This design was run with modified .lib files in place of the original ASAP7 PDK's. Gate delays, capacitances and power were changed (see the excerpt below), so these are not the results of the original ASAP7. The PDK's .lef, .gds and wire RC files are unchanged.

### src/rtl/wr_ctrl_s.sv
// ============================================================================
// Module   : wr_ctrl_s
// Purpose  : SRAM ring-buffer write controller; fills banks in rotation and
//            waits on full banks until the reader releases them.
// Options  : define WR_CTRL_STALL_CNT_EN to enable the stall-cycle counter.
// Revision : 1.0 - initial release
// ============================================================================
`default_nettype none

module wr_ctrl_s #(
  parameter int SRAM_ADDRWIDTH = 9,
  parameter int CYC_BITWIDTH   = 12
) (
  input  logic                      clk,
  input  logic                      rst,
  input  logic                      start,
  input  logic [3:0]                SRAM_num,
  input  logic [3:0]                Data_num,
  input  logic [CYC_BITWIDTH-1:0]   cyc_num,
  input  logic                      IFGB_val,
  output logic                      GBIF_rdy,
  input  logic                      rd_release,
  input  logic [3:0]                rd_release_ID,
  output logic                      write_en,
  output logic [SRAM_ADDRWIDTH-1:0] addr_Wr,
  output logic [3:0]                Wr_ID,
  output logic [3:0]                next_Wr_ID,
  output logic [1:0]                State_Wr,
  output logic [15:0]               bank_full,
  output logic                      wr_bank_done,
  output logic [3:0]                wr_bank_done_ID,
  output logic                      write_SRAM_done,
  output logic [15:0]               wr_stall_cnt
);

  typedef enum logic [1:0] {
    S_IDLE  = 2'd0,
    S_WAIT  = 2'd1,
    S_WRITE = 2'd2,
    S_DONE  = 2'd3
  } state_t;

  state_t                    r_state;
  state_t                    w_state_nx;
  logic [3:0]                r_num;
  logic [3:0]                r_data_num;
  logic [CYC_BITWIDTH-1:0]   r_cyc;
  logic [CYC_BITWIDTH-1:0]   r_fill_cnt;
  logic [CYC_BITWIDTH-1:0]   w_fill_inc;
  logic [SRAM_ADDRWIDTH-1:0] w_last_addr;
  logic [3:0]                w_num_eff;
  logic                      w_last;
  logic                      w_rel_ok;
  logic                      w_target_free;

  function automatic logic [3:0] wrap_inc(input logic [3:0] id, input logic [3:0] num);
    logic [3:0] eff;
    eff = (num == 4'd0) ? 4'd1 : num;
    return (id >= eff - 4'd1) ? 4'd0 : id + 4'd1;
  endfunction

  // (Data_num+1)*2^(AW-4) - 1 is simply Data_num followed by AW-4 ones
  assign w_last_addr   = {r_data_num, {(SRAM_ADDRWIDTH-4){1'b1}}};
  assign w_num_eff     = (r_num == 4'd0) ? 4'd1 : r_num;
  assign w_fill_inc    = r_fill_cnt + {{(CYC_BITWIDTH-1){1'b0}}, 1'b1};
  assign GBIF_rdy      = (r_state == S_WRITE);
  assign write_en      = IFGB_val & GBIF_rdy;
  assign w_last        = write_en && (addr_Wr == w_last_addr);
  assign w_rel_ok      = rd_release && (rd_release_ID < w_num_eff);
  assign w_target_free = !bank_full[Wr_ID] || (w_rel_ok && (rd_release_ID == Wr_ID));
  assign State_Wr      = r_state;
  assign write_SRAM_done = (r_state == S_DONE);

  always_ff @(posedge clk) begin
    if (rst) r_state <= S_IDLE;
    else     r_state <= w_state_nx;
  end

  always_comb begin
    w_state_nx = r_state;
    case (r_state)
      S_IDLE:  w_state_nx = r_state;
      S_WAIT:  if (w_target_free) w_state_nx = S_WRITE;
      S_WRITE: if (w_last) w_state_nx = (w_fill_inc == r_cyc) ? S_DONE : S_WAIT;
      S_DONE:  w_state_nx = S_IDLE;
      default: w_state_nx = S_IDLE;
    endcase
    // start restarts the pass from any state
    if (start) w_state_nx = (cyc_num != '0) ? S_WAIT : S_DONE;
  end

  always_ff @(posedge clk) begin
    if (rst) begin
      r_num           <= 4'd0;
      r_data_num      <= 4'd0;
      r_cyc           <= '0;
      r_fill_cnt      <= '0;
      addr_Wr         <= '0;
      Wr_ID           <= 4'd0;
      next_Wr_ID      <= 4'd1;
      bank_full       <= 16'd0;
      wr_bank_done    <= 1'b0;
      wr_bank_done_ID <= 4'd0;
    end else begin
      wr_bank_done <= 1'b0;
      if (start) begin
        r_num      <= SRAM_num;
        r_data_num <= Data_num;
        r_cyc      <= cyc_num;
        r_fill_cnt <= '0;
        addr_Wr    <= '0;
        Wr_ID      <= 4'd0;
        next_Wr_ID <= wrap_inc(4'd0, SRAM_num);
        bank_full  <= 16'd0;
      end else begin
        if (w_rel_ok) bank_full[rd_release_ID] <= 1'b0;
        if (write_en) begin
          if (w_last) begin
            // placed after the release so a same-bank set wins
            bank_full[Wr_ID] <= 1'b1;
            wr_bank_done     <= 1'b1;
            wr_bank_done_ID  <= Wr_ID;
            addr_Wr          <= '0;
            r_fill_cnt       <= w_fill_inc;
            if (w_fill_inc != r_cyc) begin
              Wr_ID      <= next_Wr_ID;
              next_Wr_ID <= wrap_inc(next_Wr_ID, r_num);
            end
          end else begin
            addr_Wr <= addr_Wr + {{(SRAM_ADDRWIDTH-1){1'b0}}, 1'b1};
          end
        end
      end
    end
  end

`ifdef WR_CTRL_STALL_CNT_EN
  logic [15:0] r_stall_cnt;

  always_ff @(posedge clk) begin
    if (rst || start)
      r_stall_cnt <= 16'd0;
    else if ((r_state == S_WAIT) && bank_full[Wr_ID] && (r_stall_cnt != 16'hFFFF))
      r_stall_cnt <= r_stall_cnt + 16'd1;
  end

  assign wr_stall_cnt = r_stall_cnt;
`else
  assign wr_stall_cnt = 16'd0;
`endif

endmodule

`default_nettype wire

### config.mk
export PLATFORM = asap7
export DESIGN_NAME = wr_ctrl_s
export DESIGN_NICKNAME = d
export VERILOG_FILES = /design/src/rtl/wr_ctrl_s.sv
export SDC_FILE = /design/constraint.sdc
export NUM_CORES = 1
export LEC_CHECK = 0
export BUFFER_PORTS_ARGS = -buffer_cell BUFx4_ASAP7_75t_R
export CELL_PAD_IN_SITES_DETAIL_PLACEMENT = 0
export CELL_PAD_IN_SITES_GLOBAL_PLACEMENT = 1
export CORE_MARGIN = 1.2
export CORE_UTILIZATION = 35
export CORNER = TC
export DETAILED_ROUTE_END_ITERATION = 8
export GPL_TIMING_DRIVEN = 0
export PLACE_DENSITY_LB_ADDON = 0.1
export SLEW_MARGIN = 20
export SYNTH_ARGS = -nofsm -noshare
export SYNTH_HDL_FRONTEND = slang
export SYNTH_SLANG_ARGS = --single-unit
export TC_NLDM_LIB_FILES = /design/modified/asap7sc7p5t_AO_RVT_TT_nldm_211120.lib /design/modified/asap7sc7p5t_INVBUF_RVT_TT_nldm_220122.lib /design/modified/asap7sc7p5t_OA_RVT_TT_nldm_211120.lib /design/modified/asap7sc7p5t_SIMPLE_RVT_TT_nldm_211120.lib /design/modified/asap7sc7p5t_SEQ_RVT_TT_nldm_220123.lib
### constraint.sdc
# times in ps, capacitances in fF
create_clock -name clk -period 344 [get_ports clk]
set_input_delay 17.2 -clock clk [delete_from_list [all_inputs] [get_ports clk]]
set_output_delay 17.2 -clock clk [all_outputs]
set_load 5 [all_outputs]
### asap7_excerpts/config.mk
# From asap7/config.mk (excerpt)
# The design's config.mk overrides what is set with ?=.
export DONT_USE_CELLS          = *x1p*_ASAP7* *xp*_ASAP7*
export DONT_USE_CELLS          += SDF* ICG*
export PLACE_DENSITY ?= 0.60
export MIN_ROUTING_LAYER       ?= M2
export MIN_CLK_ROUTING_LAYER   ?= M4
export MAX_ROUTING_LAYER       ?= M7
### asap7_excerpts/tech.lef
# From asap7/lef/asap7_tech_1x_201209.lef (excerpt)
LAYER M2
  TYPE ROUTING ;
  DIRECTION HORIZONTAL ;
  WIDTH 0.018 ;
  PITCH 0.045 0.036 ;
END M2
LAYER M3
  TYPE ROUTING ;
  DIRECTION VERTICAL ;
  PITCH 0.036 ;
  WIDTH 0.018 ;
END M3
LAYER M4
  TYPE ROUTING ;
  DIRECTION HORIZONTAL ;
  PITCH 0.048 ;
  WIDTH 0.024 ;
END M4
LAYER M5
  TYPE ROUTING ;
  DIRECTION VERTICAL ;
  PITCH 0.048 ;
  WIDTH 0.024 ;
END M5
LAYER M6
  TYPE ROUTING ;
  DIRECTION HORIZONTAL ;
  PITCH 0.064 ;
  WIDTH 0.032 ;
END M6
LAYER M7
  TYPE ROUTING ;
  DIRECTION VERTICAL ;
  PITCH 0.064 ;
  WIDTH 0.032 ;
  TYPE ROUTING ;
  DIRECTION VERTICAL ;
END M7
# From asap7/lef/asap7sc7p5t_28_R_1x_220121a.lef (excerpt)
SITE asap7sc7p5t
  CLASS CORE ;
  SIZE 0.054 BY 0.270 ;
END asap7sc7p5t
### asap7_excerpts/setRC.tcl
# From asap7/setRC.tcl (excerpt)
# kohm/um and fF/um, for estimates until the routed wires are extracted.
set_layer_rc -layer M2 -resistance 4.62311E-02 -capacitance 1.84542E-01
set_layer_rc -layer M3 -resistance 3.63251E-02 -capacitance 1.53955E-01
set_layer_rc -layer M4 -resistance 2.03083E-02 -capacitance 1.89434E-01
set_layer_rc -layer M5 -resistance 1.93005E-02 -capacitance 1.71593E-01
set_layer_rc -layer M6 -resistance 1.18619E-02 -capacitance 1.76146E-01
set_layer_rc -layer M7 -resistance 1.25311E-02 -capacitance 1.47030E-01
set_wire_rc -signal -resistance 3.23151E-02 -capacitance 1.73323E-01
set_wire_rc -clock -resistance 5.13971E-02 -capacitance 1.44549E-01
### asap7_excerpts/modified/cells.lib
/* modified .lib: these are not the original PDK's values */
/* An excerpt, not the whole library; the values are the modified ones that the flow read. Cells:
   for some kinds of gate, the type with the most instances after synthesis of the first run. Some
   cells of the worst setup path after synthesis of the first run are included. Some of that path's
   arcs have their delay table, with only the index points near the path's slews and loads. Where
   several tables fit an arc's edges, the slowest sets its delay; tables that set no delay on this
   path are left out. The other tables are samples, cut to their first index points. All files have
   the units and conditions of the first. Other cells, attributes and tables are omitted. */
/* /design/modified/asap7sc7p5t_AO_RVT_TT_nldm_211120.lib (modified) */
library (asap7sc7p5t_AO_RVT_TT_nldm_211120) {
  delay_model : table_lookup;
  capacitive_load_unit (1,ff);
  leakage_power_unit : "1pW";
  time_unit : "1ps";
  voltage_unit : "1V";
  nom_voltage : 0.7;
  lu_table_template (delay_template_7x7_x1) {
    variable_1 : input_net_transition;
    variable_2 : total_output_net_capacitance;
  }
  cell (AO21x1_ASAP7_75t_R) {
    area : 0.08748;
    leakage_power () {
      value : 144.386;
    }
    pin (Y) {
      direction : output;
      function : "(A1 * A2) + (B)";
      max_capacitance : 46.08;
    }
    pin (A1) {
      direction : input;
      capacitance : 0.417019;
    }
    pin (A2) {
      direction : input;
      capacitance : 0.427515;
    }
    pin (B) {
      direction : input;
      capacitance : 0.428053;
    }
  }
  cell (AO22x2_ASAP7_75t_R) {
    area : 0.1458;
    pin (Y) {
      direction : output;
      function : "(A1 * A2) + (B1 * B2)";
      max_capacitance : 92.16;
      timing () {
        related_pin : "B1";
        timing_sense : positive_unate;
        timing_type : combinational;
        when : "(!A1 * A2 * B2)";
        cell_rise (delay_template_7x7_x1) {
          index_1 ("5, 10, 20");
          index_2 ("1.44, 2.88");
          values ( \
            "13.6479, 16.0788", \
            "14.3852, 16.8131", \
            "15.8293, 18.2496" \
          );
        }
      }
    }
    pin (A1) {
      direction : input;
      capacitance : 0.382646;
    }
    pin (A2) {
      direction : input;
      capacitance : 0.419009;
    }
    pin (B1) {
      direction : input;
      capacitance : 0.409582;
    }
    pin (B2) {
      direction : input;
      capacitance : 0.438668;
    }
  }
}
/* /design/modified/asap7sc7p5t_INVBUF_RVT_TT_nldm_220122.lib (modified) */
library (asap7sc7p5t_INVBUF_RVT_TT_nldm_211120) {
  lu_table_template (delay_template_7x7_x1) {
    variable_1 : input_net_transition;
    variable_2 : total_output_net_capacitance;
  }
  cell (BUFx2_ASAP7_75t_R) {
    area : 0.0729;
    leakage_power () {
      value : 180.082;
    }
    pin (Y) {
      direction : output;
      function : "A";
      max_capacitance : 92.16;
    }
    pin (A) {
      direction : input;
      capacitance : 0.528936;
    }
  }
  cell (BUFx6f_ASAP7_75t_R) {
    area : 0.1458;
    pin (Y) {
      direction : output;
      function : "A";
      max_capacitance : 184.32;
      timing () {
        related_pin : "A";
        timing_sense : positive_unate;
        timing_type : combinational;
        cell_fall (delay_template_7x7_x1) {
          index_1 ("5, 10, 20, 40");
          index_2 ("5.76, 11.52, 23.04");
          values ( \
            "17.9233, 21.6455, 28.2895", \
            "19.7368, 23.4666, 30.1208", \
            "23.2441, 26.9742, 33.6127", \
            "29.3063, 33.166, 39.8589" \
          );
        }
      }
    }
    pin (A) {
      direction : input;
      capacitance : 1.19084;
    }
  }
  cell (INVx1_ASAP7_75t_R) {
    area : 0.04374;
    leakage_power () {
      value : 102.829;
    }
    pin (Y) {
      direction : output;
      function : "!A";
      max_capacitance : 46.08;
      timing () {
        related_pin : "A";
        timing_sense : negative_unate;
        timing_type : combinational;
        cell_rise (delay_template_7x7_x1) {
          index_1 ("5, 10, 20");
          index_2 ("0.72, 1.44");
          values ( \
            "5.11129, 7.28253", \
            "6.43753, 8.59577", \
            "8.57897, 11.2988" \
          );
        }
      }
    }
    pin (A) {
      direction : input;
      capacitance : 0.706718;
    }
  }
}
/* /design/modified/asap7sc7p5t_OA_RVT_TT_nldm_211120.lib (modified) */
library (asap7sc7p5t_OA_RVT_TT_nldm_211120) {
  lu_table_template (delay_template_7x7_x1) {
    variable_1 : input_net_transition;
    variable_2 : total_output_net_capacitance;
  }
  power_lut_template (power_template_7x7_x1) {
    variable_1 : input_transition_time;
    variable_2 : total_output_net_capacitance;
  }
  cell (OA211x2_ASAP7_75t_R) {
    area : 0.11664;
    leakage_power () {
      value : 237.669;
    }
    pin (Y) {
      direction : output;
      function : "(A1 * B * C) + (A2 * B * C)";
      max_capacitance : 92.16;
      internal_power () {
        related_pin : "C";
        when : "(!A1 * A2 * B)";
        rise_power (power_template_7x7_x1) {
          index_1 ("5, 10, 20");
          index_2 ("1.44, 2.88");
          values ( \
            "0.100348, 0.103644", \
            "0.099297, 0.102667", \
            "0.0985485, 0.10166" \
          );
        }
      }
    }
    pin (A1) {
      direction : input;
      capacitance : 0.566187;
    }
    pin (A2) {
      direction : input;
      capacitance : 0.599613;
    }
    pin (B) {
      direction : input;
      capacitance : 0.456822;
    }
    pin (C) {
      direction : input;
      capacitance : 0.469167;
    }
  }
  cell (OA31x2_ASAP7_75t_R) {
    area : 0.2187;
    pin (Y) {
      direction : output;
      function : "(A1 * B1) + (A2 * B1) + (A3 * B1)";
      max_capacitance : 92.16;
      timing () {
        related_pin : "A2";
        timing_sense : positive_unate;
        timing_type : combinational;
        cell_rise (delay_template_7x7_x1) {
          index_1 ("5, 10, 20");
          index_2 ("1.44, 2.88, 5.76");
          values ( \
            "21.5254, 24.7999, 30.3352", \
            "22.7383, 26.0212, 31.5502", \
            "25.299, 28.5649, 34.0965" \
          );
        }
      }
    }
    pin (A1) {
      direction : input;
      capacitance : 1.02284;
    }
    pin (A2) {
      direction : input;
      capacitance : 1.02813;
    }
    pin (A3) {
      direction : input;
      capacitance : 1.23382;
    }
    pin (B1) {
      direction : input;
      capacitance : 0.582088;
    }
  }
}
/* /design/modified/asap7sc7p5t_SIMPLE_RVT_TT_nldm_211120.lib (modified) */
library (asap7sc7p5t_SIMPLE_RVT_TT_nldm_211120) {
  lu_table_template (delay_template_7x7_x1) {
    variable_1 : input_net_transition;
    variable_2 : total_output_net_capacitance;
  }
  power_lut_template (power_template_7x7_x1) {
    variable_1 : input_transition_time;
    variable_2 : total_output_net_capacitance;
  }
  cell (AND3x1_ASAP7_75t_R) {
    area : 0.08748;
    leakage_power () {
      value : 133.003;
    }
    pin (Y) {
      direction : output;
      function : "(A * B * C)";
      max_capacitance : 46.08;
    }
    pin (A) {
      direction : input;
      capacitance : 0.471804;
    }
    pin (B) {
      direction : input;
      capacitance : 0.442412;
    }
    pin (C) {
      direction : input;
      capacitance : 0.441832;
    }
  }
  cell (AND4x2_ASAP7_75t_R) {
    area : 0.11664;
    pin (Y) {
      direction : output;
      function : "(A * B * C * D)";
      max_capacitance : 92.16;
      timing () {
        related_pin : "C";
        timing_sense : positive_unate;
        timing_type : combinational;
        cell_rise (delay_template_7x7_x1) {
          index_1 ("10, 20");
          index_2 ("1.44, 2.88");
          values ( \
            "25.5208, 28.8303", \
            "26.8017, 30.1185" \
          );
        }
      }
    }
    pin (A) {
      direction : input;
      capacitance : 0.475282;
    }
    pin (B) {
      direction : input;
      capacitance : 0.440924;
    }
    pin (C) {
      direction : input;
      capacitance : 0.438946;
    }
    pin (D) {
      direction : input;
      capacitance : 0.452653;
    }
  }
  cell (MAJx2_ASAP7_75t_R) {
    area : 0.13122;
    leakage_power () {
      value : 450.308;
    }
    pin (Y) {
      direction : output;
      function : "(A * B) + (A * C) + (B * C)";
      max_capacitance : 92.16;
      timing () {
        related_pin : "A";
        timing_sense : positive_unate;
        timing_type : combinational;
        cell_rise (delay_template_7x7_x1) {
          index_1 ("5, 10");
          index_2 ("1.44, 2.88");
          values ( \
            "23.333, 27.4733", \
            "24.9213, 29.0534" \
          );
        }
      }
    }
    pin (A) {
      direction : input;
      capacitance : 0.675308;
    }
    pin (B) {
      direction : input;
      capacitance : 1.27431;
    }
    pin (C) {
      direction : input;
      capacitance : 1.08368;
    }
  }
  cell (NAND2x1_ASAP7_75t_R) {
    area : 0.08748;
    leakage_power () {
      value : 176.997;
    }
    pin (Y) {
      direction : output;
      function : "(!A) + (!B)";
      max_capacitance : 46.08;
      timing () {
        related_pin : "A";
        timing_sense : negative_unate;
        timing_type : combinational;
        cell_rise (delay_template_7x7_x1) {
          index_1 ("5, 10");
          index_2 ("0.72, 1.44, 2.88");
          values ( \
            "6.01872, 7.73795, 11.0912", \
            "7.01365, 8.78932, 12.1314" \
          );
        }
      }
      internal_power () {
        related_pin : "B";
        rise_power (power_template_7x7_x1) {
          index_1 ("5, 10");
          index_2 ("0.72, 1.44");
          values ( \
            "0.12991, 0.135077", \
            "0.124799, 0.128848" \
          );
        }
      }
    }
    pin (A) {
      direction : input;
      capacitance : 1.00999;
    }
    pin (B) {
      direction : input;
      capacitance : 1.01014;
    }
  }
  cell (NOR2x1_ASAP7_75t_R) {
    area : 0.08748;
    leakage_power () {
      value : 124.735;
    }
    pin (Y) {
      direction : output;
      function : "(!A * !B)";
      max_capacitance : 46.08;
      timing () {
        related_pin : "A";
        timing_sense : negative_unate;
        timing_type : combinational;
        cell_rise (delay_template_7x7_x1) {
          index_1 ("5, 10");
          index_2 ("0.72, 1.44");
          values ( \
            "6.83716, 8.90402", \
            "7.94484, 10.028" \
          );
        }
      }
    }
    pin (A) {
      direction : input;
      capacitance : 0.841142;
    }
    pin (B) {
      direction : input;
      capacitance : 0.854431;
    }
  }
  cell (OR3x1_ASAP7_75t_R) {
    area : 0.08748;
    leakage_power () {
      value : 167.937;
    }
    pin (Y) {
      direction : output;
      function : "(A) + (B) + (C)";
      max_capacitance : 46.08;
      timing () {
        related_pin : "A";
        timing_sense : positive_unate;
        timing_type : combinational;
        cell_fall (delay_template_7x7_x1) {
          index_1 ("10, 20");
          index_2 ("0.72, 1.44, 2.88");
          values ( \
            "15.8035, 17.925, 21.4184", \
            "17.497, 19.6133, 23.1025" \
          );
        }
      }
    }
    pin (A) {
      direction : input;
      capacitance : 0.455462;
    }
    pin (B) {
      direction : input;
      capacitance : 0.425858;
    }
    pin (C) {
      direction : input;
      capacitance : 0.426078;
    }
  }
  cell (TIELOx1_ASAP7_75t_R) {
    area : 0.04374;
    leakage_power () {
      value : 3.75819;
    }
    pin (L) {
      direction : output;
      function : "0";
    }
  }
  cell (XNOR2x2_ASAP7_75t_R) {
    area : 0.16038;
    leakage_power () {
      value : 298.037;
    }
    pin (Y) {
      direction : output;
      function : "(A * B) + (!A * !B)";
      max_capacitance : 92.16;
      timing () {
        related_pin : "A";
        timing_sense : negative_unate;
        timing_type : combinational;
        when : "!B";
        cell_rise (delay_template_7x7_x1) {
          index_1 ("5, 10");
          index_2 ("1.44, 2.88, 5.76");
          values ( \
            "25.751, 28.704, 34.0466", \
            "26.9456, 29.8908, 35.2493" \
          );
        }
      }
    }
    pin (A) {
      direction : input;
      capacitance : 0.81703;
    }
    pin (B) {
      direction : input;
      capacitance : 0.789892;
    }
  }
}
/* /design/modified/asap7sc7p5t_SEQ_RVT_TT_nldm_220123.lib (modified) */
library (asap7sc7p5t_SEQ_RVT_TT_nldm_220123) {
  lu_table_template (delay_template_7x7) {
    variable_1 : input_net_transition;
    variable_2 : total_output_net_capacitance;
  }
  power_lut_template (passive_power_template_7x1) {
    variable_1 : input_transition_time;
  }
  cell (DFFHQNx1_ASAP7_75t_R) {
    area : 0.2916;
    leakage_power () {
      value : 300.955;
    }
    pin (QN) {
      direction : output;
      function : "IQN";
      max_capacitance : 46.08;
      timing () {
        related_pin : "CLK";
        timing_sense : non_unate;
        timing_type : rising_edge;
        cell_fall (delay_template_7x7) {
          index_1 ("5, 10, 20");
          index_2 ("1.44, 2.88, 5.76");
          values ( \
            "39.4907, 45.977, 55.6695", \
            "40.8459, 47.3328, 57.0256", \
            "43.3987, 49.8844, 59.5796" \
          );
        }
      }
    }
    pin (CLK) {
      direction : input;
      capacitance : 0.417768;
      internal_power () {
        when : "(!D * !QN)";
        fall_power (passive_power_template_7x1) {
          index_1 ("5, 10, 20");
          values ( \
            "0.309872, 0.308019, 0.304833" \
          );
        }
      }
    }
    pin (D) {
      direction : input;
      capacitance : 0.491763;
    }
    ff (IQN,IQNN) {
      clocked_on : "CLK";
      next_state : "!D";
    }
  }
}
(results with the modified .lib)
# --- Cells and area after synthesis of the first run, for the excerpt's cell types ---
synth_cells_by_type:
  columns: ["cell", "n", "total_area_um2"]
  rows:
  - ["DFFHQNx1", 72, 20.995]
  - ["INVx1", 56, 2.449]
  - ["NAND2x1", 43, 3.762]
  - ["BUFx2", 43, 3.135]
  - ["OA211x2", 40, 4.666]
  - ["OR3x1", 39, 3.412]
  - ["NOR2x1", 25, 2.187]
  - ["AND3x1", 24, 2.100]
  - ["AO21x1", 19, 1.662]
  - ["XNOR2x2", 17, 2.726]
  - ["OA31x2", 2, 0.437]
  - ["BUFx6f", 2, 0.292]
  - ["AO22x2", 1, 0.146]
  - ["MAJx2", 1, 0.131]
  - ["AND4x2", 1, 0.117]
  - ["TIELOx1", 1, 0.044]
  - ["other types (26)", 126, 15.411]
  - ["total", 512, 63.671]

# --- Cell delays on the worst setup path before layout of the first run ---
# OpenSTA, ideal clock, no wires.
synth_path_start:
  path_type: "reg2reg"
  launch_clock_arrival_ps: 0.0
synth_arcs:
  columns: ["cell", "pins", "edges", "in_slew_ps", "fanout", "load_cap_fF", "arc_delay_ps"]
  rows:
  - ["DFFHQNx1", "CLK to QN", "rise to fall", 0.0, 7, 4.40, 49.7]
  - ["OR4x1", "B to Y", "fall to fall", 34.8, 1, 1.19, 25.7]
  - ["BUFx6f", "A to Y", "fall to fall", 10.4, 6, 6.36, 20.3]
  - ["OR3x1", "A to Y", "fall to fall", 11.8, 2, 1.22, 17.6]
  - ["XNOR2x2", "A to Y", "fall to rise", 9.0, 2, 0.81, 25.4]
  - ["AND5x1", "B to Y", "rise to rise", 8.8, 2, 1.72, 29.1]
  - ["AND4x2", "C to Y", "rise to rise", 17.6, 3, 2.31, 28.5]
  - ["OA31x2", "A2 to Y", "rise to rise", 14.6, 1, 0.41, 21.6]
  - ["AO22x2", "B1 to Y", "rise to rise", 7.7, 1, 1.19, 13.6]
  - ["BUFx6f", "A to Y", "rise to rise", 7.5, 1, 0.49, 13.4]
synth_capture:
  arrival_time_ps: 245.0
  t_required_ps: 335.1
  setup_slack_ps: 90.1

(results with the modified .lib)
==> results_dict.tcl, run 1 <==
set metrics [dict create \
    netlist_top_cells_area "DFFHQNx1 33%, OA211x2 7.3%, NAND2x1 5.9%" \
    worst_pin_slew_ps 61.5 \
    number_of_drc_violations_after_detailed_routing_iteration_0 78 \
    cp_cell_sequence "OR4x1 > BUFx6f > OR3x1 > XNOR2x2 > AND5x1 > AND4x2 > OA31x2 > AO22x2 > BUFx6f" \
    antenna-diode-count 0 \
    num_vias 4884 \
    dieArea_um2 252 \
    power.combinational.fraction_pct 20.7 \
    avgSynthCellArea_um2 0.124 \
    worst-path-buf-inv 2 \
    wl_per_cell_um 2.02 \
    slowest_stage "DFFHQNx1" \
    grt_setup_unrepaired "no" \
    hold_violations_final 0 \
    max_transition_viols_final 0 \
    p_switching_mw 0.130 \
    stdcell_area_um2 77.8 \
    layout.cells.non_filler 736 \
    cts_inserted_buffers 9 \
    finalSetupViolCount 0 \
    ant_nets 0 \
    worst_ir_drop_vdd_uv 1930 \
    outcome "finished clean" \
    numClockSinks 72 \
    worst_setup_path_start_kind "flop" \
    drive_above_1_share_pct 46.9 \
    clkLatencyLatePin_ps 62 \
    regToRegSetupSlack_ps 71 \
    p_per_area_mw_per_mm2 4850 \
    postSynthCellCount 512 \
    drc 0 \
    final.setup.tns_ps 0 \
    core_area_um2 177 \
    worstSetupPathType "reg -> reg" \
    initial_cell_density_of_the_core_pct 35.9 \
    preCtsSetupSlack_ps 76.9 \
    syn2layout_area_growth_pct 22.1 \
    timing.critical_path.slowest_cell_delay_ps 59 \
    grt.total_usage_pct 7.27 \
    share_seq_of_total_power_pct 37.4 \
    critical_path_required_ps 397 \
    grt_pass1_vias 4612 \
    final.fill_count 923 \
    detail_route.vias_per_cell 6.64 \
    floorplan.die.height_um 15.9 \
    cts_root_buffer "BUFx4" \
    place.detailed.hpwl_um 1160 \
    finalCritPeriodShare_pct 79.5 \
    max_cap_viol_count 0 \
    internal-power_mw 0.247 \
    design.portCount 88 \
    async_reset_ff_share_pct 0 \
    max_freq_ghz 3.66 \
    post-place-cells 694 \
    tritoncts "done" \
    pin_count_of_the_biggest_net_entering_global_routing 13 \
    p_leak_nw 109 \
    ys_types 42 \
    synth_top_cell_area_share_pct 33.0 \
    synth-seq-cells 72 \
    yosysSeqAreaShare_pct 33.0 \
    detail_route.first_pass.iterations 4 \
    row_count 49 \
    crit_family "simple AND/OR/NAND/NOR gates" \
    postSynth.topFlopCell "DFFHQNx1" \
    detailed_place.area_um2 74.2 \
    setup.worst_path.end_class "flop" \
    clock_skew_after_layout_ps 3.84 \
    path_max_fanout 7 \
    switching_share_pct 34.5 \
    worst_ep_arrival_time_ps 326 \
    cts.clk_slew.worst_paths_ps 22 \
    synth-warning-count 1 \
    grt_first_pass_wirelength_um 2310 \
    critical_path.most_common_cell "BUFx6f" \
    layout_min_cycle_time_ps 273 \
    netlist.top_cell.by_area "DFFHQNx1" \
    cts_htree_levels 3 \
    layout_setup_ws_ps 70.6 \
    gp_congestion 0.554 \
    floorplan.die.width_um 15.9 \
    fin_worst_hold_slack_ps 4.93 \
    holdCritPathClass "in -> reg" \
    post_synth_instance_area_um2 63.7 \
    power.clock.fraction_pct 41.9 \
    grt.overflow.total 0 \
    final_net_count 662 \
    cts_resized 0 \
    cts_max_path_buffers 2 \
    postRouteWirelength_um 1480 \
    slew-limit-headroom_pct 80.8 \
    port-buffer-count 69 \
]
-- power by group through the flow --
stage,Clock (mW),Sequential [mW],Combinational [mW]
after floorplan,0,0.146,0.0548
after global routing,0.170,0.142,0.0818
after global placement,0,0.147,0.0725
after detailed placement,0,0.147,0.0729
final,0.158,0.141,0.0780
after CTS,0.161,0.141,0.0779
-- flip-flops by register name, indices dropped and copies added, names as in the netlist --
| signal | cells |
|---|---|
| r_fill_cnt | 12 |
| r_data_num | 4 |
| addr_Wr | 9 |
| Wr_ID | 4 |
| bank_full | 16 |
| r_num | 4 |
| State_Wr | 2 |
| r_cyc | 12 |
| wr_bank_done_ID | 4 |
| wr_bank_done | 1 |
| next_Wr_ID | 4 |
-- what timing repair did --
item	4_1_cts	5_1_grt
endpoints found under the hold margin	25	1
hold buffers	25	1
setup buffers	0	0
-- final timing paths --
kind                    start             to  depth (start not counted)
max             r_fill_cnt[1]  next_Wr_ID[3]                          9
min          rd_release_ID[2]  bank_full[12]                          4
max reg2reg     r_fill_cnt[1]  next_Wr_ID[3]                          9
min reg2reg     bank_full[15]  bank_full[15]                          1
-- metrics by stage --
step / power, mW / util [%]
final: 0.377 / 43.9
after global routing: 0.394 / 43.9
after CTS: 0.380 / 43.8
after detailed placement: 0.220 / 41.9
after global placement: 0.219 / 41.9
after floorplan: 0.201 / -
-- metal layers --
metal | track usage [%] | vias up | wire length [µm]
M1 | - | 1943 | -
M7 | 0 | - | 0
M5 | 2.56 | 0 | 60
M6 | 0 | 0 | 0
M4 | 1.64 | 64 | 104
M2 | 16.5 | 2612 | 615
M3 | 14.6 | 265 | 705
-- final cells by class --
class	instances	area, µm²	share of cell area, %
sequential	72	21.0	27.0
multi-input combinational	335	36.4	46.8
tap	98	2.86	3.68
buffer	46	3.69	4.74
inverter	58	2.57	3.30
tie	16	0.700	0.900
timing repair buffer	95	8.94	11.5
clock buffer	12	1.37	1.76
clock inverter	4	0.262	0.338
-- Yosys cell counts, types with 2 or more instances --
library cell,count
INVx2,2
INVx1,56
BUFx6f,2
AND4x1,3
OR2x2,15
DFFHQNx1,72
OAI21x1,11
AO21x1,19
XOR2x2,16
AOI211x1,3
OR4x1,6
NAND2x1,43
BUFx2,43
AND3x1,24
AND2x2,18
NOR3x1,2
NAND3x1,2
OA31x2,2
XNOR2x2,17
OR5x1,5
AND5x2,2
OA211x2,40
OA21x2,21
OR3x1,39
OAI22x1,3
NOR2x1,25
AO211x2,2
AOI21x1,5
-- layout by cell type (no fill, tap or decap), types with 3 or more instances in the layout --
| cell type | instances |
|---|---|
| AND2x2 | 18 |
| AND3x1 | 24 |
| AND4x1 | 3 |
| AO21x1 | 19 |
| AOI211x1 | 3 |
| AOI21x1 | 5 |
| BUFx2 | 70 |
| BUFx4 | 78 |
| DFFHQNx1 | 72 |
| INVx1 | 56 |
| INVx2 | 4 |
| NAND2x1 | 43 |
| NOR2x1 | 25 |
| OA211x2 | 40 |
| OA21x2 | 21 |
| OAI21x1 | 11 |
| OAI22x1 | 3 |
| OR2x2 | 15 |
| OR3x1 | 39 |
| OR4x1 | 6 |
| OR5x1 | 5 |
| TIELOx1 | 16 |
| XNOR2x2 | 17 |
| XOR2x2 | 16 |
-- cells by family after synthesis --
kind of cell    share of synthesized area [%]
simple gates                             27.9
compound gates                           20.7
buf+inv                                  9.82
flops                                    33.0
xor+xnor                                 8.31
fa+ha+maj                               0.206
other cells                            0.0687
-- worst min-delay path: stages --
cell and delay, ps:
BUFx2 24, AND3x1 21, AO21x1 11, AOI21x1 5
(Power assumes the default switching activity.)
==> run 2, diff against run 1 <==
clock period = 220 ps   (was 344 ps; I/O delays follow)
(results with the modified .lib)
==> results_dict.tcl, run 2 (same netlist as run 1, synthesis figures left out) <==
set metrics [dict create \
    dieArea_um2 252 \
    outcome "complete, but fails checks" \
    slowest_stage "DFFHQNx1" \
    worst_ep_arrival_time_ps 293 \
    design.portCount 88 \
    cts_htree_levels 3 \
    pin_count_of_the_biggest_net_entering_global_routing 12 \
    grt_setup_unrepaired "yes" \
    worst_ir_drop_vdd_uv 2570 \
    slew-limit-headroom_pct 80.9 \
    preCtsSetupSlack_ps -44.3 \
    critical_path_required_ps 272 \
    grt.overflow.total 0 \
    grt_util_m4_pct 1.96 \
    finalCritPeriodShare_pct 109 \
    cts_max_path_buffers 2 \
    violations "setup timing" \
    worst_setup_path_start_kind "flop" \
    max_freq_ghz 4.16 \
    cts_root_buffer "BUFx4" \
    detail_route.first_pass.iterations 4 \
    holdCritPathClass "in -> reg" \
    p_per_area_mw_per_mm2 7520 \
    place.detailed.hpwl_um 1150 \
    grtUsagem3_pct 15.4 \
    final.fill_count 960 \
    reg.largest.list "bank_full (16), r_cyc (12), r_fill_cnt (12)" \
    detail_route.vias_per_cell 6.44 \
    post-place-cells 694 \
    clock_skew_after_layout_ps 4.72 \
    initial_cell_density_of_the_core_pct 35.9 \
    antenna-diode-count 0 \
    path_max_fanout 3 \
    max_flop_register "bank_full" \
    floorplan.die.width_um 15.9 \
    postRouteWirelength_um 1580 \
    hold_violations_final 0 \
    final_net_count 711 \
    core_area_um2 177 \
    grt_pass1_vias 4860 \
    layout.cells.non_filler 785 \
    layout_setup_ws_ps -20.6 \
    busiest_layer "M2" \
    layout.cells.most_common "BUFx2" \
    drc 0 \
    finalSetupViolCount 30 \
    tritoncts "done" \
    layout_min_cycle_time_ps 241 \
    p_leak_nw 122 \
    commonest_non_fill_non_tap_cells_in_the_layout "91 x BUFx2, 79 x BUFx4, 70 x DFFHQNx1" \
    gr-usage-m2_pct 16.9 \
    worstSetupPathType "reg -> reg" \
    syn2layout_area_growth_pct 30.7 \
    floorplan.die.height_um 15.9 \
    num_vias 5058 \
    cts_inserted_buffers 9 \
    grt.total_usage_pct 7.61 \
    port-buffer-count 69 \
    worst_pin_slew_ps 61.1 \
    grt_first_pass_wirelength_um 2400 \
    finalPower_mw 0.626 \
    largest_register_ffs 16 \
    final_util_pct 47.0 \
    setup.worst_path.end_class "flop" \
    cts.clk_slew.worst_paths_ps 22 \
    cp_cell_sequence "BUFx3 > OR3x1 > XNOR2x2 > OA31x2 > AND5x2 > AND4x2 > BUFx6f > AOI211x1 > OAI21x1" \
    drive_above_1_share_pct 52.3 \
    max_cap_viol_count 0 \
    max_transition_viols_final 0 \
    row_count 49 \
    number_of_drc_violations_after_detailed_routing_iteration_0 84 \
    ant_nets 0 \
    clkLatencyLatePin_ps 62 \
    numClockSinks 72 \
    wl_per_cell_um 2.01 \
    gp_congestion 0.539 \
    timing.critical_path.slowest_cell_delay_ps 47 \
]
-- run 2: what timing repair did --
item,CTS,global route
cloned,2,1
endpoints found under the setup margin,41,38
resized for setup,13,11
hold endpoints to repair,33,1
setup buffers,15,12
pin swaps,26,16
hold buffers,50,1
-- run 2: stage by stage --
| stage | hold slack, ps | cell area, µm² | TNS (ps) |
|---|---|---|---|
| 4_1_cts | 0.199 | 81.6 | -255 |
| 5_1_grt | 2.01 | 83.2 | -444 |
| 6_report | 4.19 | 83.2 | -252 |
| 3_3_place_gp | 37.8 | 74.6 | -459 |
| 3_5_place_dp | 37.6 | 74.6 | -483 |
| 2_1_floorplan | 13.7 | 64.7 | -156 |
-- run 2: power breakdown --
group	total, mW	internal (mW)	switching, mW
clock	0.269	0.143	0.126
sequential	0.222	0.213	0.00935
combinational	0.135	0.0656	0.0691
-- run 2: routing by layer --
| metal | wire, µm | vias up |
|---|---|---|
| M7 | 0 | - |
| M2 | 649 | 2702 |
| M4 | 110 | 67 |
| M6 | 0 | 0 |
| M5 | 64 | 0 |
| M1 | - | 2044 |
| M3 | 757 | 245 |
-- run 2: worst max-delay path: cells and delay by family (launching register included) --
family / cells / cell delay (ps)
simple gates: 3 / 70
flops: 1 / 47
xor+xnor: 1 / 28
compound gates: 3 / 42
buf+inv: 2 / 42
-- run 2: worst paths after layout --
check | slack [ps] | from | end | cells after the start
worst max register to register | -21 | r_fill_cnt[1] | next_Wr_ID[2] | 9
worst min register to register | 38 | bank_full[15] | bank_full[15] | 1
worst min-delay path | 4 | IFGB_val | addr_Wr[4] | 5
worst max-delay path | -21 | r_fill_cnt[1] | next_Wr_ID[2] | 9
-- run 2: final cells by class --
| cell class | instances | area (µm²) | share of cell area (%) |
|---|---|---|---|
| Clock inverter | 1 | 0.0583 | 0.0701 |
| Buffer | 41 | 3.63 | 4.36 |
| Tap cell | 98 | 2.86 | 3.43 |
| Multi-Input combinational cell | 336 | 37.1 | 44.6 |
| Clock buffer | 15 | 1.75 | 2.10 |
| Timing Repair Buffer | 148 | 13.5 | 16.2 |
| Sequential cell | 72 | 21.0 | 25.3 |
| Tie cell | 16 | 0.700 | 0.841 |
| Inverter | 58 | 2.61 | 3.14 |
==> run 3, diff against run 2 <==
--- a/config.mk
+++ b/config.mk
@@ -12,4 +12,5 @@
 export CORE_UTILIZATION = 35
 export CORNER = TC
+export CTS_BUF_LIST = BUFx4_ASAP7_75t_R BUFx8_ASAP7_75t_R
 export DETAILED_ROUTE_END_ITERATION = 8
 export GPL_TIMING_DRIVEN = 0
==> constraint.sdc (replaced) <==
# times in ps, capacitances in fF
create_clock -name clk -period 220 [get_ports clk]
set_input_delay 11 -clock clk [delete_from_list [all_inputs] [get_ports clk]]
set_output_delay 11 -clock clk [all_outputs]
set_load 10 [all_outputs]
(results with the modified .lib)
==> results_dict.tcl, run 3 (same netlist as run 1, synthesis figures left out) <==
set metrics [dict create \
    outcome "complete, but fails checks" \
    violations "setup timing" \
    cts.clk_slew.worst_paths_ps 23 \
    cts_htree_levels 3 \
    clock_skew_after_layout_ps 4.43 \
    core_area_um2 177 \
    worst-r2r-cell-count 9 \
    regToRegSetupSlack_ps -24 \
    m3_wirelength_um 714 \
    critical_path_required_ps 277 \
    floorplan.die.width_um 15.9 \
    critical_path.reg2reg.startpoint "r_fill_cnt[3]" \
    syn2layout_area_growth_pct 28.9 \
    wl_per_cell_um 1.96 \
    cts_max_path_buffers 2 \
    detail_route.vias_per_cell 6.52 \
    whs_endpoint "addr_Wr[0]" \
    drive_above_1_share_pct 51.8 \
    layout_setup_ws_ps -24.0 \
    antenna-diode-count 0 \
    layout.cells.most_common "BUFx2" \
    max_transition_viols_final 0 \
    cts_root_buffer "BUFx4" \
    final.fill_count 968 \
    reg.largest.list "bank_full (16), r_cyc (12), r_fill_cnt (12)" \
    layout_min_cycle_time_ps 244 \
    number_of_drc_violations_after_detailed_routing_iteration_0 79 \
    gp_congestion 0.556 \
    grtUsagem3_pct 14.4 \
    min_path_cells 6 \
    grt_pass1_vias 4746 \
    commonest_non_fill_non_tap_cells_in_the_layout "88 x BUFx2, 77 x BUFx4, 70 x DFFHQNx1" \
    path_max_fanout 8 \
    pin_count_of_the_biggest_net_entering_global_routing 13 \
    grt_util_m4_pct 2.02 \
    final.setup.tns_ps -199 \
    worst_ir_drop_vdd_uv 2290 \
    hold_path_startpoint "IFGB_val" \
    max_flop_register "bank_full" \
    drc 0 \
    worst_setup_path_start_kind "flop" \
    finalSetupViolCount 13 \
    preCtsSetupSlack_ps -44.2 \
    holdCritPathClass "in -> reg" \
    fin_worst_hold_slack_ps 8.40 \
    dieArea_um2 252 \
    grt.total_usage_pct 7.46 \
    r2r_end "Wr_ID[2]" \
    final_util_pct 46.3 \
    max_freq_ghz 4.10 \
    row_count 49 \
    clkLatencyLatePin_ps 63 \
    worstSetupPathType "reg -> reg" \
    max_cap_viol_count 0 \
    ant_nets 0 \
    slew-limit-headroom_pct 80.2 \
    cts_inserted_buffers 9 \
    numClockSinks 72 \
    grt.overflow.total 0 \
    design.portCount 88 \
    grt_first_pass_wirelength_um 2360 \
    setup.worst_path.end_class "flop" \
    postRouteWirelength_um 1530 \
    worst_ep_arrival_time_ps 301 \
    worst_pin_slew_ps 63.4 \
    grt_setup_unrepaired "yes" \
    finalCritPeriodShare_pct 111 \
    floorplan.die.height_um 15.9 \
    tritoncts "done" \
    largest_register_ffs 16 \
    p_per_area_mw_per_mm2 7330 \
    place.detailed.hpwl_um 1160 \
    busiest_layer "M2" \
    initial_cell_density_of_the_core_pct 35.9 \
    wl_m4_um 135 \
    final_net_count 708 \
    gr-usage-m2_pct 17.6 \
    detail_route.first_pass.iterations 4 \
    hold_violations_final 0 \
    wl_on_m2_um 641 \
    port-buffer-count 69 \
    p_leak_nw 119 \
    num_vias 5097 \
]
-- run 3: changes by cell type in the layout (fill, tap and decap cells not counted), sizes merged --
cell	change
BUF	-7
INV	+4
-- run 3: worst max path at each step --
stage          slack, ps          start       endpoint  cells after the start
3_5_place_dp         -44  r_fill_cnt[1]  next_Wr_ID[3]                      9
6_report             -24  r_fill_cnt[3]       Wr_ID[2]                      9
2_1_floorplan        -33  r_fill_cnt[1]  next_Wr_ID[3]                      9
4_1_cts              -28  r_fill_cnt[2]       Wr_ID[2]                      9
3_3_place_gp         -44  r_fill_cnt[1]  next_Wr_ID[3]                      9
5_1_grt              -32  r_fill_cnt[3]       Wr_ID[2]                      9
-- run 3: area by class of cell --
class                      instances  area, µm²  area share (%)
multi-input combinational        336       36.7            44.7
sequential                        72       21.0            25.6
timing repair buffer             145       13.3            16.2
buffer                            41       3.35            4.09
tap                               98       2.86            3.48
inverter                          58       2.64            3.22
clock buffer                      11       1.20            1.46
tie                               16      0.700           0.853
clock inverter                     5      0.321           0.391
-- run 3: power by group --
group	switching (mW)	internal, mW	leakage, nW	total, mW
clock network	0.131	0.102	2.51	0.234
registers	0.00955	0.213	21.0	0.222
logic	0.0800	0.0655	95.5	0.146
-- run 3: critical path, cell delays in order, from the launching register on --
cell      delay (ps)
DFFHQNx1          47
OR4x2             36
BUFx12f           23
BUFx6f            16
OA21x2            18
OR3x1             17
AND4x1            14
AND5x2            19
OR3x1             17
OA211x2           28
-- run 3: metal layers --
layer  part of all wire (%)  vias to the layer above
M4                      8.8                       58
M6                        0                        0
M5                      2.7                        0
M7                        0                        -
M1                        -                     2039
M2                       42                     2720
M3                       47                      280
-- run 3: per-stage QoR --
stage	instances	total power, mW	area (µm²)
final	782	0.602	82.1
after global routing	782	0.625	82.1
after CTS	777	0.604	81.4
after detailed placement	694	0.356	74.6
after global placement	694	0.356	74.6
after floorplan	527	0.327	64.7
-- run 3: timing repair --
| action | 4_1_cts | 5_1_grt |
|---|---|---|
| gates resized for setup | 8 | 7 |
| endpoints found under the setup margin | 39 | 34 |
| endpoints found under the hold margin | 32 | 2 |
| setup buffers | 20 | 4 |
| cloned | 1 | 0 |
| pin swaps | 21 | 14 |
| hold buffers | 50 | 2 |
